==> src/rtl/ffn_pkg.sv <==
// ----------------------------------------------------------------------------
// ffn_pkg
// Shared definitions for the FFN matrix-multiply datapath:
//   - accum_state_t : state encoding of the dot-product accumulator FSM
//   - PROD_WIDTH / ACC_WIDTH / OUT_WIDTH : default datapath widths
//   - sat_to_out    : clamps a wide signed value into an out_width-bit range
// ----------------------------------------------------------------------------
package ffn_pkg;

    localparam int PROD_WIDTH = 32;
    localparam int ACC_WIDTH  = 48;
    localparam int OUT_WIDTH  = 32;

    typedef enum logic [1:0] {
        IDLE  = 2'd0,
        ACCUM = 2'd1,
        DRAIN = 2'd2
    } accum_state_t;

    // Works on a 64-bit signed carrier so any accumulator up to 63 bits can be
    // sign-extended into it; the caller truncates the result to out_width bits.
    function automatic logic [63:0] sat_to_out(input logic signed [63:0] value,
                                               input int                 out_width);
        logic signed [63:0] max_v;
        logic signed [63:0] min_v;
        max_v = (64'sd1 <<< (out_width - 32'sd1)) - 64'sd1;
        min_v = -max_v - 64'sd1;
        if (value > max_v) begin
            return max_v;
        end else if (value < min_v) begin
            return min_v;
        end else begin
            return value;
        end
    endfunction

endpackage

==> src/rtl/np_matrix_mult_accum_if.sv <==
// ----------------------------------------------------------------------------
// np_matrix_mult_accum_if
// Groups the product stream (into the accumulator) and the finished-sum
// valid/ready stream (out of the accumulator).
//   master : environment side - drives products and sum_ready
//   slave  : accumulator side - consumes products, presents sums
// ----------------------------------------------------------------------------
interface np_matrix_mult_accum_if #(
    parameter int PROD_WIDTH = 32,
    parameter int OUT_WIDTH  = 32,
    parameter int IDX_WIDTH  = 3
) ();

    logic                  prod_valid;
    logic [PROD_WIDTH-1:0] prod_data;
    logic                  prod_last;

    logic [OUT_WIDTH-1:0]  sum_data;
    logic [IDX_WIDTH-1:0]  sum_index;
    logic                  sum_valid;
    logic                  sum_ready;

    modport master (
        output prod_valid, prod_data, prod_last, sum_ready,
        input  sum_data, sum_index, sum_valid
    );

    modport slave (
        input  prod_valid, prod_data, prod_last, sum_ready,
        output sum_data, sum_index, sum_valid
    );

endinterface

==> src/rtl/np_sum_fifo.sv <==
// ----------------------------------------------------------------------------
// np_sum_fifo
// Synchronous FIFO holding finished sums. The head is read straight from the
// storage registers, so an entry pushed on one edge is visible at the head
// from the next cycle on and stays stable until popped.
// Ports:
//   clock, reset (async active-low)
//   flush      : empties the FIFO (pointers to zero)
//   push/push_data : write request; ignored when full unless a pop coincides
//   pop        : remove head; ignored when empty
//   pop_data   : current head entry
//   full/empty : occupancy flags
// DEPTH must be a power of two and at least 2.
// ----------------------------------------------------------------------------
module np_sum_fifo #(
    parameter int WIDTH = 35,
    parameter int DEPTH = 4
) (
    input  logic             clock,
    input  logic             reset,
    input  logic             flush,
    input  logic             push,
    input  logic [WIDTH-1:0] push_data,
    input  logic             pop,
    output logic [WIDTH-1:0] pop_data,
    output logic             full,
    output logic             empty
);

    localparam int ADDR_WIDTH = $clog2(DEPTH);
    localparam int PTR_WIDTH  = ADDR_WIDTH + 1;
    localparam logic [PTR_WIDTH-1:0] PTR_ONE = PTR_WIDTH'(1);

    logic [WIDTH-1:0]     mem_r [DEPTH];
    logic [PTR_WIDTH-1:0] wr_ptr_r;
    logic [PTR_WIDTH-1:0] rd_ptr_r;
    logic                 wr_en_s;
    logic                 rd_en_s;

    // Extra pointer MSB distinguishes full from empty when addresses match.
    assign empty = (wr_ptr_r == rd_ptr_r);
    assign full  = (wr_ptr_r[ADDR_WIDTH] != rd_ptr_r[ADDR_WIDTH]) &&
                   (wr_ptr_r[ADDR_WIDTH-1:0] == rd_ptr_r[ADDR_WIDTH-1:0]);

    // A pop in the same cycle frees the slot the push is about to reuse.
    assign wr_en_s  = push && (!full || pop);
    assign rd_en_s  = pop && !empty;
    assign pop_data = mem_r[rd_ptr_r[ADDR_WIDTH-1:0]];

    // Storage and pointer update; flush only rewinds the pointers.
    always_ff @(posedge clock or negedge reset) begin
        if (!reset) begin
            wr_ptr_r <= '0;
            rd_ptr_r <= '0;
            for (int i = 0; i < DEPTH; i++) begin
                mem_r[i] <= '0;
            end
        end else if (flush) begin
            wr_ptr_r <= '0;
            rd_ptr_r <= '0;
        end else begin
            if (wr_en_s) begin
                mem_r[wr_ptr_r[ADDR_WIDTH-1:0]] <= push_data;
                wr_ptr_r <= wr_ptr_r + PTR_ONE;
            end
            if (rd_en_s) begin
                rd_ptr_r <= rd_ptr_r + PTR_ONE;
            end
        end
    end

endmodule

==> src/rtl/np_matrix_mult_accum.sv <==
// ----------------------------------------------------------------------------
// np_matrix_mult_accum
// Accumulates one signed dot-product per kernel from the product stream,
// saturates each finished sum to OUT_WIDTH and queues it (with its kernel
// index) in an output FIFO drained over a valid/ready handshake.
// Ports:
//   clock, reset (async active-low)
//   start    : begin a pass; aborts and restarts a pass already running
//   bus      : slave side of np_matrix_mult_accum_if
//              (prod_valid/prod_data/prod_last in, sum_* out, sum_ready in)
//   busy     : pass in progress (ACCUM or DRAIN)
//   done     : one-cycle pulse the cycle after the pass's final pop
//   overflow : sticky; a finished sum was dropped on a full FIFO
// ACC_WIDTH must be below 64 and at least OUT_WIDTH and PROD_WIDTH.
// ----------------------------------------------------------------------------
module np_matrix_mult_accum #(
    parameter int NUM_KERNELS = 8,
    parameter int PROD_WIDTH  = ffn_pkg::PROD_WIDTH,
    parameter int ACC_WIDTH   = ffn_pkg::ACC_WIDTH,
    parameter int OUT_WIDTH   = ffn_pkg::OUT_WIDTH,
    parameter int FIFO_DEPTH  = 4
) (
    input  logic                     clock,
    input  logic                     reset,
    input  logic                     start,
    np_matrix_mult_accum_if.slave    bus,
    output logic                     busy,
    output logic                     done,
    output logic                     overflow
);

    import ffn_pkg::*;

    localparam int IDX_WIDTH  = $clog2(NUM_KERNELS);
    localparam int CNT_WIDTH  = $clog2(NUM_KERNELS + 1);
    localparam int FIFO_WIDTH = IDX_WIDTH + OUT_WIDTH;
    localparam logic [IDX_WIDTH-1:0] KCNT_LAST = IDX_WIDTH'(NUM_KERNELS - 1);
    localparam logic [IDX_WIDTH-1:0] KCNT_STEP = IDX_WIDTH'(1);
    localparam logic [CNT_WIDTH-1:0] EMIT_ALL  = CNT_WIDTH'(NUM_KERNELS);

    accum_state_t                  state_r;
    accum_state_t                  state_next;
    logic signed [ACC_WIDTH-1:0]   acc_r;
    logic signed [ACC_WIDTH-1:0]   acc_next;
    logic signed [ACC_WIDTH-1:0]   prod_ext_s;
    logic signed [ACC_WIDTH-1:0]   acc_sum_s;
    logic [IDX_WIDTH-1:0]          kcnt_r;
    logic [IDX_WIDTH-1:0]          kcnt_next;
    logic [CNT_WIDTH-1:0]          emitted_r;
    logic [CNT_WIDTH-1:0]          emitted_next;
    logic                          busy_r;
    logic                          done_r;
    logic                          done_next;
    logic                          overflow_r;
    logic                          overflow_next;
    logic                          push_s;
    logic                          pop_s;
    logic                          flush_s;
    logic                          fifo_full_s;
    logic                          fifo_empty_s;
    logic [OUT_WIDTH-1:0]          sat_s;
    logic [FIFO_WIDTH-1:0]         push_entry_s;
    logic [FIFO_WIDTH-1:0]         head_entry_s;

    assign prod_ext_s = {{(ACC_WIDTH-PROD_WIDTH){bus.prod_data[PROD_WIDTH-1]}}, bus.prod_data};
    // Accumulator wraps at ACC_WIDTH; only the emitted value is clamped.
    assign acc_sum_s  = acc_r + prod_ext_s;
    assign sat_s      = OUT_WIDTH'(sat_to_out({{(64-ACC_WIDTH){acc_sum_s[ACC_WIDTH-1]}}, acc_sum_s},
                                              OUT_WIDTH));

    assign push_entry_s  = {kcnt_r, sat_s};
    assign pop_s         = !fifo_empty_s && bus.sum_ready;
    assign bus.sum_valid = !fifo_empty_s;
    assign bus.sum_index = head_entry_s[FIFO_WIDTH-1 -: IDX_WIDTH];
    assign bus.sum_data  = head_entry_s[OUT_WIDTH-1:0];

    assign busy     = busy_r;
    assign done     = done_r;
    assign overflow = overflow_r;

    np_sum_fifo #(
        .WIDTH (FIFO_WIDTH),
        .DEPTH (FIFO_DEPTH)
    ) u_sum_fifo (
        .clock     (clock),
        .reset     (reset),
        .flush     (flush_s),
        .push      (push_s),
        .push_data (push_entry_s),
        .pop       (pop_s),
        .pop_data  (head_entry_s),
        .full      (fifo_full_s),
        .empty     (fifo_empty_s)
    );

    // Next-state, accumulator and counter logic; start overrides every state.
    always_comb begin
        state_next   = state_r;
        acc_next     = acc_r;
        kcnt_next    = kcnt_r;
        emitted_next = emitted_r + {{(CNT_WIDTH-1){1'b0}}, pop_s};
        push_s       = 1'b0;
        flush_s      = 1'b0;
        done_next    = 1'b0;
        if (start) begin
            flush_s      = 1'b1;
            acc_next     = '0;
            kcnt_next    = '0;
            emitted_next = '0;
            state_next   = ACCUM;
        end else begin
            case (state_r)
                IDLE: begin
                    state_next = IDLE;
                end
                ACCUM: begin
                    if (bus.prod_valid) begin
                        if (bus.prod_last) begin
                            push_s    = 1'b1;
                            acc_next  = '0;
                            kcnt_next = kcnt_r + KCNT_STEP;
                            if (kcnt_r == KCNT_LAST) begin
                                state_next = DRAIN;
                            end else begin
                                state_next = ACCUM;
                            end
                        end else begin
                            acc_next = acc_sum_s;
                        end
                    end else begin
                        acc_next = acc_r;
                    end
                end
                DRAIN: begin
                    // A dropped entry means this never completes; only start leaves.
                    if (emitted_next == EMIT_ALL) begin
                        state_next = IDLE;
                        done_next  = 1'b1;
                    end else begin
                        state_next = DRAIN;
                    end
                end
                default: begin
                    state_next = IDLE;
                end
            endcase
        end
    end

    // Sticky overflow: set when a push meets a full FIFO with no pop to free a slot.
    always_comb begin
        overflow_next = overflow_r;
        if (flush_s) begin
            overflow_next = 1'b0;
        end else if (push_s && fifo_full_s && !pop_s) begin
            overflow_next = 1'b1;
        end else begin
            overflow_next = overflow_r;
        end
    end

    // State, datapath and registered status outputs.
    always_ff @(posedge clock or negedge reset) begin
        if (!reset) begin
            state_r    <= IDLE;
            acc_r      <= '0;
            kcnt_r     <= '0;
            emitted_r  <= '0;
            busy_r     <= 1'b0;
            done_r     <= 1'b0;
            overflow_r <= 1'b0;
        end else begin
            state_r    <= state_next;
            acc_r      <= acc_next;
            kcnt_r     <= kcnt_next;
            emitted_r  <= emitted_next;
            busy_r     <= (state_next != IDLE);
            done_r     <= done_next;
            overflow_r <= overflow_next;
        end
    end

endmodule

==> src/flat_wrapper.sv <==
// flat-port wrapper written by rule: the top's interface ports become plain ports
module np_matrix_mult_accum_flat import ffn_pkg::*;
#(
    parameter int NUM_KERNELS = 8,
    parameter int PROD_WIDTH  = ffn_pkg::PROD_WIDTH,
    parameter int ACC_WIDTH   = ffn_pkg::ACC_WIDTH,
    parameter int OUT_WIDTH   = ffn_pkg::OUT_WIDTH,
    parameter int FIFO_DEPTH  = 4
)
  (clock, reset, start, busy, done, overflow, bus_prod_valid, bus_prod_data, bus_prod_last, bus_sum_ready, bus_sum_data, bus_sum_index, bus_sum_valid);
  np_matrix_mult_accum_if #(.PROD_WIDTH(PROD_WIDTH), .OUT_WIDTH(OUT_WIDTH), .IDX_WIDTH(3)) bus_i ();
  input  logic clock;
  input  logic reset;
  input  logic start;
  output logic busy;
  output logic done;
  output logic overflow;
  input wire logic [$bits(bus_i.prod_valid)-1:0] bus_prod_valid;
  input wire logic [$bits(bus_i.prod_data)-1:0] bus_prod_data;
  input wire logic [$bits(bus_i.prod_last)-1:0] bus_prod_last;
  input wire logic [$bits(bus_i.sum_ready)-1:0] bus_sum_ready;
  output wire logic [$bits(bus_i.sum_data)-1:0] bus_sum_data;
  output wire logic [$bits(bus_i.sum_index)-1:0] bus_sum_index;
  output wire logic [$bits(bus_i.sum_valid)-1:0] bus_sum_valid;
  assign bus_i.prod_valid = bus_prod_valid;
  assign bus_i.prod_data = bus_prod_data;
  assign bus_i.prod_last = bus_prod_last;
  assign bus_i.sum_ready = bus_sum_ready;
  assign bus_sum_data = bus_i.sum_data;
  assign bus_sum_index = bus_i.sum_index;
  assign bus_sum_valid = bus_i.sum_valid;
  np_matrix_mult_accum #(.NUM_KERNELS(NUM_KERNELS), .PROD_WIDTH(PROD_WIDTH), .ACC_WIDTH(ACC_WIDTH), .OUT_WIDTH(OUT_WIDTH), .FIFO_DEPTH(FIFO_DEPTH)) u_core (.clock(clock), .reset(reset), .start(start), .bus(bus_i), .busy(busy), .done(done), .overflow(overflow));
endmodule
==> config.mk <==
export PLATFORM = asap7
export DESIGN_NAME = np_matrix_mult_accum_flat
export DESIGN_NICKNAME = d
export VERILOG_FILES = /design/src/rtl/ffn_pkg.sv /design/src/rtl/np_matrix_mult_accum_if.sv /design/src/rtl/np_sum_fifo.sv /design/src/rtl/np_matrix_mult_accum.sv /design/src/flat_wrapper.sv
export SDC_FILE = /design/constraint.sdc
export NUM_CORES = 1
export LEC_CHECK = 0
export BUFFER_PORTS_ARGS = -buffer_cell BUFx4_ASAP7_75t_R
export CAP_MARGIN = 20
export CORE_ASPECT_RATIO = 1.5
export CORE_MARGIN = 0.5
export CORE_UTILIZATION = 65
export CORNER = TC
export DETAILED_ROUTE_END_ITERATION = 10
export MAX_ROUTING_LAYER = M5
export PLACE_DENSITY = 0.95
export SYNTH_ARGS = -nofsm -noshare
export SYNTH_HDL_FRONTEND = slang
export SYNTH_SLANG_ARGS = --single-unit
==> constraint.sdc <==
# times in ps, capacitances in fF
create_clock -name clock -period 1010 [get_ports clock]
set_input_delay 303 -clock clock [delete_from_list [all_inputs] [get_ports clock]]
set_output_delay 303 -clock clock [all_outputs]
set_load 2 [all_outputs]
==> impl_summary.txt, run 1 <==
----------------------------------------------------
[CTS]
  H-tree lvl count ... 1
  Clock tree from TritonCTS ... done
  Buffers from clock root to sink, at most ... 3
  Number of buffers inserted by hold repair at cts ... 0
  Clock latency of the later-clocked register in the worst-skew pair ... ~83 ps
  Number of CTS-inserted buffers ... 12
  Buffer count from post-CTS setup fixing ... 0
  Clk sink count ... 206
  Count of instances resized after the clock tree is built ... 0
  Clock transition time at the flip-flop clock pins of the worst setup and hold paths ... 18 ps
  Clock tree root driver cell ... BUFx8_ASAP7_75t_R

[STA]
  Slew Limit Headroom ... -0.0220
  Final slew viol count ... 15
  Hold violation count in the final report ... 0
  Crit share post-route ... 0.842
  Sum Neg Setup Slack ... 0 ps
  Final setup violation count ... 0
  Actual slew at the worst max-slew pin ... 327 ps
  Upper clock frequency limit ... ~1200 MHz
  RSZ-0062 raised after global routing ... no
  Post-route minimum period ... 851 ps
  Post-route setup slack ... 159 ps
  Worst Skew ... approximately 9.3 ps

[Critical path]
  Crit start category ... input pin
  Class of the most critical setup path ... in -> reg
  Slowest stage cell, crit path ... INVx1_ASAP7_75t_R
  Ordered cell list for the critical path ... BUFx4 > INVx1 > AND3x1 > AO32x1 > AND2x2 > AO222x2 > AND2x2 > AOI211x1 > AND2x2 > AND5x1 > AO31x2 > BUFx10 > AO211x2
  Data required time of the worst path ... 1070 ps
  Dominant delay contributor by cell family on the critical path ... compound AO/OA/AOI/OAI gates
  Largest fanout on the critical path ... 124
  Top cell by count, worst path ... AND2x2_ASAP7_75t_R
  Type of element capturing the critical path ... flip-flop
  Number of gates on the worst path with buffers counted ... 13
  Endpoint arrival time on the critical path ... 910 ps
  Number of buffers and inverters on the critical path ... 3
  Largest stage delay on the critical path ... 84 ps
  Worst Reg2Reg Path Length in Cells ... 15

[Drt]
  M2 wire length ... around 1400 um
  Vias per cell ... 8.19
  M3 Routed Length ... 2830 um
  Number of remaining DRC errors ... 0
  M4 WL ... 582 um
  Via Count ... 16537
  Number of nets with antenna violations after detailed routing ... 0
  DRT Wirelength ... between 5000 and 6000 um
  Routed length per placed instance ... 2.50 um
  TritonRoute pass-1 iters ... 5
  Detailed router's first-iteration violation count ... 495

[Place]
  Global placer's final weighted congestion ... approximately 0.68
  Post-Place Worst Slack ... between 100 and 150 ps
  HPWL reported at the end of detailed placement ... 3550 um
  Port Buffer Count ... 76
  Count of placed standard cells including taps ... 2001

[GRT]
  GRT Residual Overflow ... 0
  Maximum number of pins on one net before global-route repair ... 125
  Via count of the first global-routing pass ... 15486
  GR Util All Layers ... 0.199
  Global-route wire length before repair ... 7880 um

[Die]
  Core Footprint ... 353 um^2
  Number of top-level pins ... 77
  Height of the chip ... 24.2 um
  Area enclosed by the die boundary ... 398 um^2
  DIE WIDTH ... approximately 16 um
  Rows ... 85
  Initial Util ... 0.659

[Power and ir drop]
  Sw Pwr ... 0.298 mW
  Sw frac ... 0.360
  Relative contribution of combinational cells to total power ... 0.425
  Clock power share ... 0.210
  Total design power ... 0.828 mW
  Total power divided by cell area ... 3310 mW/mm^2
  Internal power contribution ... 0.530 mW
  Register share of total power ... 0.364
  Highest ir drop seen on vdd ... 2.23 mV
  Leakage ... 182 nW

[Synthesis]
  Most instantiated flip-flop cell in the synthesis netlist ... DFFASRHQNx1_ASAP7_75t_R
  Main combinational cell family by area after synthesis ... compound AO/OA/AOI/OAI gates
  Total of warnings raised by yosys ... 1
  Commonest cells in the netlist ... 206 x DFFASRHQNx1_ASAP7_75t_R, 172 x AND2x2_ASAP7_75t_R, 161 x NOR2x1_ASAP7_75t_R
  Mapped cell area ... 233 um^2
  Post-synthesis compound-gate area fraction ... 0.297
  Flops & latches, synth ... 206
  FFs w/ async S/R, synth ... 1.00
  Top cells by area, synth ... DFFASRHQNx1_ASAP7_75t_R 34%, AO211x2_ASAP7_75t_R 10%, AND2x2_ASAP7_75t_R 6.5%
  Simple-Gate Fraction of Synth Area ... 0.227
  Adder-Cell Fraction of Synth Area ... 0.00370
  Mean post-synth cell area ... roughly 0.14 um^2
  Seq/Total Area, Yosys ... 0.336
  Proportion of netlist area held by the largest area contributor ... 0.336
  XOR/XNOR Fraction of Synth Area ... 0.0630
  Cell type contributing the most total cell area after synthesis ... DFFASRHQNx1_ASAP7_75t_R
  Gate count of the mapped netlist ... approximately 1700
  Count of unique library cells instantiated by Yosys ... 50
  Most numerous cell in the Yosys netlist ... DFFASRHQNx1_ASAP7_75t_R

[Final layout]
  Final std cells w/o fill ... just over 2000
  Register area ... 78.1 um^2
  Fill cells ... roughly 1500
  Area occupied by multi-input gates ... 137 um^2
  Syn-to-layout area delta ... 7.51%
  Fraction of layout instances using a drive strength above 1 ... 0.351
  Inserted Diodes ... 0
  # nets final ... 1884

[Run]
  Max capacitance violation total ... 0

[Min path]
  Cell depth of the worst hold path ... 1
  Path class of the lowest-slack min-delay path ... reg -> reg

[Status]
  Violated checks ... slew limit
  Result of the run ... complete, but fails checks

----------------------------------------------------
[cell families (layout without fill, tap and decap cells)]
kind of cell	count (synthesis)	count (layout)
fa+ha+maj	6	6
other cells	1	206
xor+xnor	91	91
compound gates	494	494
simple gates	587	587
buf+inv	271	260
flops	206	206
[flip-flops by register name, summed over array words and instances (netlist names), 2 cells and up]
name and cells:
u_core.acc_r 48, u_core.state_r 2, u_core.u_sum_fifo.wr_ptr_r 3, u_core.u_sum_fifo.rd_ptr_r 3
u_core.kcnt_r 3, u_core.emitted_r 4, u_core.u_sum_fifo.mem_r 140
[layout by cell type (no fill, tap or decap), drive strengths merged, types with 2 or more instances in the layout]
cell type,n
NAND2,71
OA21,36
XOR2,28
AND5,5
OR4,8
AND2,172
MAJ,5
OA211,56
AO211,102
INV,153
AND4,23
OAI22,4
AO31,2
AND3,73
OAI21,14
OR3,22
XNOR2,63
BUF,106
AOI211,7
DFFASRHQN,206
NOR2,161
AOI21,18
AOI221,6
AO22,20
NAND3,5
AO221,39
OR2,38
AO32,63
AO21,118
OA22,2
AOI22,3
OR5,7
NOR3,2
TIEHI,206
[worst paths after layout]
kind / startpoint / to / slack (ps)
max in group asynchronous: reset / u_core.acc_r[24] / 547
setup / recovery: bus_prod_data[31] / u_core.u_sum_fifo.mem_r[95] / 159
setup reg to reg: u_core.acc_r[0] / u_core.u_sum_fifo.mem_r[95] / 337
min in group asynchronous: reset / u_core.u_sum_fifo.mem_r[105] / 223
hold reg to reg: u_core.u_sum_fifo.mem_r[101] / u_core.u_sum_fifo.mem_r[101] / 59
hold / removal: u_core.u_sum_fifo.mem_r[101] / u_core.u_sum_fifo.mem_r[101] / 59
[layer usage]
| metal | share of wire | GRT usage | vias up |
|---|---|---|---|
| M6 | 0 | - | 0 |
| M5 | 0.038 | 0.0394 | 0 |
| M1 | - | - | 5984 |
| M4 | 0.12 | 0.0164 | 163 |
| M7 | 0 | - | - |
| M2 | 0.29 | 0.321 | 9009 |
| M3 | 0.56 | 0.358 | 1381 |
[layout make-up]
class,count,area share
clock buffers,17,0.0171
clock inverters,2,0.00181
well taps,170,0.0198
repair buffers,89,0.0368
flip-flops and latches,206,0.312
inverters,152,0.0266
tie cells,206,0.0360
multi-input cells,1178,0.550
[power by group through the flow]
stage,combinational [mW],sequential [mW],clock [mW]
after CTS,0.350,0.301,0.175
after global routing,0.367,0.304,0.181
after global placement,0.343,0.304,0
final,0.352,0.302,0.174
after detailed placement,0.349,0.305,0
after floorplan,0.295,0.297,0
[through the flow]
stage	utilization	area, um^2	hold WS (ps)
after global placement	0.695	245	58.1
after floorplan	-	242	56.0
after CTS	0.708	250	58.5
after global routing	0.708	250	59.1
final	0.708	250	58.5
after detailed placement	0.695	245	59.1
No activity file was read; power rests on OpenSTA's default activity.
==> run 2: changes to the inputs <==
--- a/config.mk
+++ b/config.mk
@@ -9,11 +9,11 @@
 export CAP_MARGIN = 20
 export CORE_ASPECT_RATIO = 1.5
 export CORE_MARGIN = 0.5
-export CORE_UTILIZATION = 65
+export CORE_UTILIZATION = 63
 export CORNER = TC
 export DETAILED_ROUTE_END_ITERATION = 10
 export MAX_ROUTING_LAYER = M5
-export PLACE_DENSITY = 0.95
+export PLACE_DENSITY = 0.92
 export SYNTH_ARGS = -nofsm -noshare
 export SYNTH_HDL_FRONTEND = slang
 export SYNTH_SLANG_ARGS = --single-unit
==> constraint.sdc (replaced) <==
# times in ps, capacitances in fF
create_clock -name clock -period 800 [get_ports clock]
set_input_delay 240 -clock clock [delete_from_list [all_inputs] [get_ports clock]]
set_output_delay 240 -clock clock [all_outputs]
set_load 2 [all_outputs]
==> impl_summary.txt, run 2 (synthesis gave the netlist of run 1 again) <==
----------------------------------------------------
[Place]
  HPWL reported at the end of detailed placement ... approximately 3700 um
  Global placer's final weighted congestion ... slightly below 0.7
  Port Buffer Count ... 76

[Drt]
  Via Count ... 16796
  Number of remaining DRC errors ... 0
  Detailed router's first-iteration violation count ... 524
  Vias per cell ... 8.24
  Number of nets with antenna violations after detailed routing ... 0
  TritonRoute pass-1 iters ... 4
  DRT Wirelength ... around 5100 um
  Routed length per placed instance ... between 2 and 3 um

[Status]
  Result of the run ... complete, no violations

[Power and ir drop]
  Total power divided by cell area ... 4180 mW/mm^2
  Highest ir drop seen on vdd ... 3.01 mV
  Leakage ... 185 nW

[CTS]
  Number of buffers inserted by hold repair at cts ... 0
  Clk sink count ... roughly 210
  Clock tree from TritonCTS ... done
  Clock latency of the later-clocked register in the worst-skew pair ... 82 ps
  H-tree lvl count ... 1
  Count of instances resized after the clock tree is built ... 0
  Number of CTS-inserted buffers ... 13
  Buffer count from post-CTS setup fixing ... 0
  Clock transition time at the flip-flop clock pins of the worst setup and hold paths ... 16 ps
  Clock tree root driver cell ... BUFx8_ASAP7_75t_R
  Buffers from clock root to sink, at most ... 3

[GRT]
  Via count of the first global-routing pass ... around 15000
  Global-route wire length before repair ... ~8000 um
  Grt M2 use ... 0.319
  GR Util All Layers ... 0.193
  M3 usage ... 0.341
  Most used routing layer ... M3
  GRT Residual Overflow ... 0
  Maximum number of pins on one net before global-route repair ... about 110
  M4 usage ... 0.0163

[Critical path]
  Dominant delay contributor by cell family on the critical path ... compound AO/OA/AOI/OAI gates
  Type of element capturing the critical path ... flip-flop
  Reg2Reg Launch Point ... u_core.acc_r[0]
  Ordered cell list for the critical path ... BUFx4 > AND2x2 > FAx1 > INVx1 > MAJx2 > AO211x2 > AND2x2 > AO221x1 > AOI21x1 > OA21x2 > AND4x1 > AND5x1 > AO31x2 > BUFx24 > AO211x2
  Largest stage delay on the critical path ... 69 ps
  Slowest stage cell, crit path ... AO211x2_ASAP7_75t_R
  Class of the most critical setup path ... in -> reg
  Data required time of the worst path ... ~860 ps
  Endpoint arrival time on the critical path ... 822 ps
  Number of buffers and inverters on the critical path ... 3
  End of the worst register-to-register path ... u_core.u_sum_fifo.mem_r[94]
  Reg2reg setup slack ... roughly 130 ps
  Critical path origin ... bus_prod_data[0]
  Crit start category ... input pin
  Worst Reg2Reg Path Length in Cells ... 15
  Largest fanout on the critical path ... 108

[Final layout]
  Syn-to-layout area delta ... 8.53%
  Fill cells ... approximately 1700
  Commonest cells after routing, fill and taps aside ... 206 x DFFASRHQNx1_ASAP7_75t_R, 206 x TIEHIx1_ASAP7_75t_R, 172 x AND2x2_ASAP7_75t_R
  Inserted Diodes ... 0
  Fraction of layout instances using a drive strength above 1 ... 0.356
  # nets final ... about 1900
  Largest regs ... u_core.u_sum_fifo.mem_r: 140 flops, u_core.acc_r: 48 flops, u_core.emitted_r: 4 flops
  Max reg flops ... 140
  Register bank with the most flops ... u_core.u_sum_fifo.mem_r
  Share of the core filled with cells ... 0.689

[STA]
  Sum Neg Setup Slack ... 0 ps
  Crit share post-route ... 0.954
  Hold violation count in the final report ... 0
  Final setup violation count ... 0
  Slew Limit Headroom ... 0.233
  Actual slew at the worst max-slew pin ... 246 ps
  Upper clock frequency limit ... roughly 1300 MHz
  Worst Skew ... 7.38 ps
  Post-route minimum period ... 763 ps
  Smallest hold slack ... 58.7 ps
  RSZ-0062 raised after global routing ... no
  Final slew viol count ... 0

[Min path]
  Min-Delay Endpoint ... u_core.u_sum_fifo.mem_r[68]
  Path class of the lowest-slack min-delay path ... reg -> reg
  Start point of the worst min-delay path ... u_core.u_sum_fifo.mem_r[68]
  Cell depth of the worst hold path ... 1

[Die]
  Rows ... slightly below 90
  Number of top-level pins ... between 70 and 80
  Initial Util ... 0.635
  Core Footprint ... 367 um^2
  Area enclosed by the die boundary ... 410 um^2
  Height of the chip ... between 20 and 25 um
  DIE WIDTH ... 16.7 um

[Run]
  Max capacitance violation total ... 0

----------------------------------------------------
## run 2: cell count changes in the layout (fill, tap and decap cells not counted)
cell,delta
BUFx24_ASAP7_75t_R,+1
BUFx6f_ASAP7_75t_R,+5
BUFx10_ASAP7_75t_R,-1
INVx5_ASAP7_75t_R,-1
BUFx3_ASAP7_75t_R,+9
BUFx2_ASAP7_75t_R,-1
CKINVDCx6p67_ASAP7_75t_R,+2
## run 2: stage by stage
stage	power [mW]	instance area, um^2	instances	setup slack [ps]
after detailed placement	0.832	247	2019	24.9
after CTS	1.05	253	2038	108
final	1.06	253	2038	37.2
after floorplan	0.747	242	1861	107
after global routing	1.09	253	2038	65.9
after global placement	0.822	247	2019	30.7
## run 2: worst reg2reg max path, stage by stage (launching register included)
cell,delay (ps)
DFFASRHQNx1_ASAP7_75t_R,67
INVx1_ASAP7_75t_R,22
AND2x2_ASAP7_75t_R,26
FAx1_ASAP7_75t_R,24
INVx1_ASAP7_75t_R,19
MAJx2_ASAP7_75t_R,32
AO211x2_ASAP7_75t_R,32
AND2x2_ASAP7_75t_R,29
AO221x1_ASAP7_75t_R,45
AO211x2_ASAP7_75t_R,44
AOI211x1_ASAP7_75t_R,22
XNOR2x2_ASAP7_75t_R,35
AND5x1_ASAP7_75t_R,43
AO31x2_ASAP7_75t_R,29
BUFx24_ASAP7_75t_R,33
AO211x2_ASAP7_75t_R,143
## run 2: layout make-up
cell class | count | area, um^2 | share of cell area
clock inverters | 3 | 1.05 | 0.00416
well taps | 174 | 5.07 | 0.0201
multi-input cells | 1178 | 137 | 0.544
clock buffers | 16 | 4.21 | 0.0167
inverters | 152 | 6.66 | 0.0264
tie cells | 206 | 9.01 | 0.0357
flip-flops and latches | 206 | 78.1 | 0.309
repair buffers | 103 | 10.9 | 0.0434
## run 2: power breakdown
group	switching [mW]	total, mW	leakage, nW	internal [mW]
Sequential	0.0536	0.380	34.6	0.326
Clock	0.111	0.225	7.04	0.114
Combinational	0.218	0.452	143	0.234
## run 2: worst max path at each step
| stage | end | depth (start not counted) |
|---|---|---|
| floorplan | u_core.u_sum_fifo.mem_r[100] | 15 |
| global placement | u_core.u_sum_fifo.mem_r[130] | 15 |
| detailed placement | u_core.u_sum_fifo.mem_r[60] | 15 |
| CTS | u_core.u_sum_fifo.mem_r[60] | 15 |
| global route | u_core.u_sum_fifo.mem_r[57] | 15 |
| finish | u_core.u_sum_fifo.mem_r[94] | 15 |
## run 2: metal layers
layer / wire length (um) / share of wire
M2: 1510 / 0.30
M3: 2860 / 0.56
M4: 555 / 0.11
M5: 197 / 0.038
M6: 0 / 0
M7: 0 / 0
==> run 3: changes to the inputs <==
--- a/config.mk
+++ b/config.mk
@@ -5,15 +5,15 @@
 export SDC_FILE = /design/constraint.sdc
 export NUM_CORES = 1
 export LEC_CHECK = 0
-export BUFFER_PORTS_ARGS = -buffer_cell BUFx4_ASAP7_75t_R
 export CAP_MARGIN = 20
 export CORE_ASPECT_RATIO = 1.5
 export CORE_MARGIN = 0.5
-export CORE_UTILIZATION = 63
+export CORE_UTILIZATION = 65
 export CORNER = TC
 export DETAILED_ROUTE_END_ITERATION = 10
+export DONT_BUFFER_PORTS = 1
 export MAX_ROUTING_LAYER = M5
-export PLACE_DENSITY = 0.92
+export PLACE_DENSITY = 0.93
 export SYNTH_ARGS = -nofsm -noshare
 export SYNTH_HDL_FRONTEND = slang
 export SYNTH_SLANG_ARGS = --single-unit
==> impl_summary.txt, run 3 (synthesis gave the netlist of run 1 again) <==
----------------------------------------------------
[Status]
  Result of the run ... complete, no violations

[GRT]
  GR Util All Layers ... 0.191
  Via count of the first global-routing pass ... 14535
  Global-route wire length before repair ... 7570 um
  GRT Residual Overflow ... 0
  Maximum number of pins on one net before global-route repair ... 207

[STA]
  Crit share post-route ... 0.869
  Post-route minimum period ... 695 ps
  RSZ-0062 raised after global routing ... no
  Hold violation count in the final report ... 0
  Final slew viol count ... 0
  Upper clock frequency limit ... 1440 MHz
  Final setup violation count ... 0
  Slew Limit Headroom ... 0.103
  Post-route setup slack ... 105 ps
  Sum Neg Setup Slack ... 0 ps
  Actual slew at the worst max-slew pin ... about 290 ps
  Smallest hold slack ... 58.7 ps
  Worst Skew ... 8.39 ps

[CTS]
  Buffers from clock root to sink, at most ... 3
  Clk sink count ... 206
  Clock tree root driver cell ... BUFx8_ASAP7_75t_R
  Buffer count from post-CTS setup fixing ... 0
  Number of buffers inserted by hold repair at cts ... 0
  Clock tree from TritonCTS ... done
  Number of CTS-inserted buffers ... 13
  Count of instances resized after the clock tree is built ... 0
  Clock transition time at the flip-flop clock pins of the worst setup and hold paths ... 16 ps
  Clock latency of the later-clocked register in the worst-skew pair ... 82 ps
  H-tree lvl count ... 1

[Place]
  Post-Place Worst Slack ... roughly 54 ps
  Port Buffer Count ... 0
  Global placer's final weighted congestion ... 0.657
  HPWL reported at the end of detailed placement ... roughly 3500 um

[Die]
  Core Footprint ... 353 um^2
  Height of the chip ... 24.2 um
  Area enclosed by the die boundary ... around 400 um^2
  Rows ... 85
  DIE WIDTH ... ~16 um
  Number of top-level pins ... 77
  Initial Util ... 0.659

[Power and ir drop]
  Leakage ... 174 nW
  Highest ir drop seen on vdd ... roughly 2.8 mV
  Total design power ... 0.996 mW
  Total power divided by cell area ... roughly 4000 mW/mm^2

[Critical path]
  Reg2reg setup slack ... roughly 170 ps
  Crit start category ... input pin
  Type of element capturing the critical path ... flip-flop
  Class of the most critical setup path ... in -> reg
  Endpoint arrival time on the critical path ... ~750 ps
  Data required time of the worst path ... about 860 ps
  Largest fanout on the critical path ... 59

[Final layout]
  Inserted Diodes ... 0
  Max reg flops ... 140
  Fraction of layout instances using a drive strength above 1 ... 0.326
  Syn-to-layout area delta ... 4.62%
  Largest regs ... u_core.u_sum_fifo.mem_r: 140 flops, u_core.acc_r: 48 flops, u_core.emitted_r: 4 flops
  # nets final ... 1815
  Commonest cells after routing, fill and taps aside ... 206 x DFFASRHQNx1_ASAP7_75t_R, 206 x TIEHIx1_ASAP7_75t_R, 172 x AND2x2_ASAP7_75t_R
  Register bank with the most flops ... u_core.u_sum_fifo.mem_r

[Drt]
  Number of remaining DRC errors ... 0
  Via Count ... roughly 16000
  Vias per cell ... 8.26
  Routed length per placed instance ... approximately 2.5 um
  Number of nets with antenna violations after detailed routing ... 0
  TritonRoute pass-1 iters ... 4
  Detailed router's first-iteration violation count ... 454
  DRT Wirelength ... 4880 um

[Run]
  Max capacitance violation total ... 0

[Min path]
  Path class of the lowest-slack min-delay path ... reg -> reg

----------------------------------------------------
## run 3: stage by stage
step | util | std cells | instance area (um^2)
final | 0.689 | 1952 | 243
after global routing | 0.689 | 1952 | 243
after CTS | 0.688 | 1951 | 243
after detailed placement | 0.674 | 1930 | 238
after global placement | 0.674 | 1930 | 238
after floorplan | - | 1861 | 242
## run 3: worst max-delay path, cell delays in order
cell and delay [ps]:
AND2x2_ASAP7_75t_R 19, FAx1_ASAP7_75t_R 29, INVx1_ASAP7_75t_R 18, MAJx2_ASAP7_75t_R 34, AO211x2_ASAP7_75t_R 27, AND2x2_ASAP7_75t_R 26, AO221x1_ASAP7_75t_R 46, AOI21x1_ASAP7_75t_R 35
OA21x2_ASAP7_75t_R 35, AND4x1_ASAP7_75t_R 30, AND5x1_ASAP7_75t_R 45, AO31x2_ASAP7_75t_R 32, BUFx6f_ASAP7_75t_R 40, AO211x2_ASAP7_75t_R 57
## run 3: layout make-up
type | count | area (um^2)
clock buffers | 17 | 4.23
clock inverters | 4 | 0.583
fillers | 1626 | 110
inverters | 152 | 6.66
tie cells | 206 | 9.01
flip-flops and latches | 206 | 78.1
multi-input cells | 1178 | 137
repair buffers | 19 | 2.42
well taps | 170 | 4.96
## run 3: per-layer routing
metal  GRT usage  wire [um]  up-vias
M1             -          -     5848
M2         0.308       1380     8792
M3         0.339       2720     1335
M4        0.0273        596      153
M5        0.0355        182        0
M6             -          0        0
M7             -          0        -
## run 3: final timing paths
check,startpoint,to,cells past startpoint
max in group asynchronous,reset,u_core.u_sum_fifo.mem_r[10],1
setup / recovery,bus_prod_data[0],u_core.u_sum_fifo.mem_r[125],14
hold reg to reg,u_core.u_sum_fifo.mem_r[67],u_core.u_sum_fifo.mem_r[67],1
hold / removal,u_core.u_sum_fifo.mem_r[67],u_core.u_sum_fifo.mem_r[67],1
setup reg to reg,u_core.acc_r[0],u_core.u_sum_fifo.mem_r[125],15
min in group asynchronous,reset,u_core.u_sum_fifo.mem_r[72],0
## run 3: power by group
group / internal [mW] / switching (mW)
clock: 0.112 / 0.107
sequential: 0.326 / 0.0543
combinational: 0.192 / 0.203
total: 0.631 / 0.365
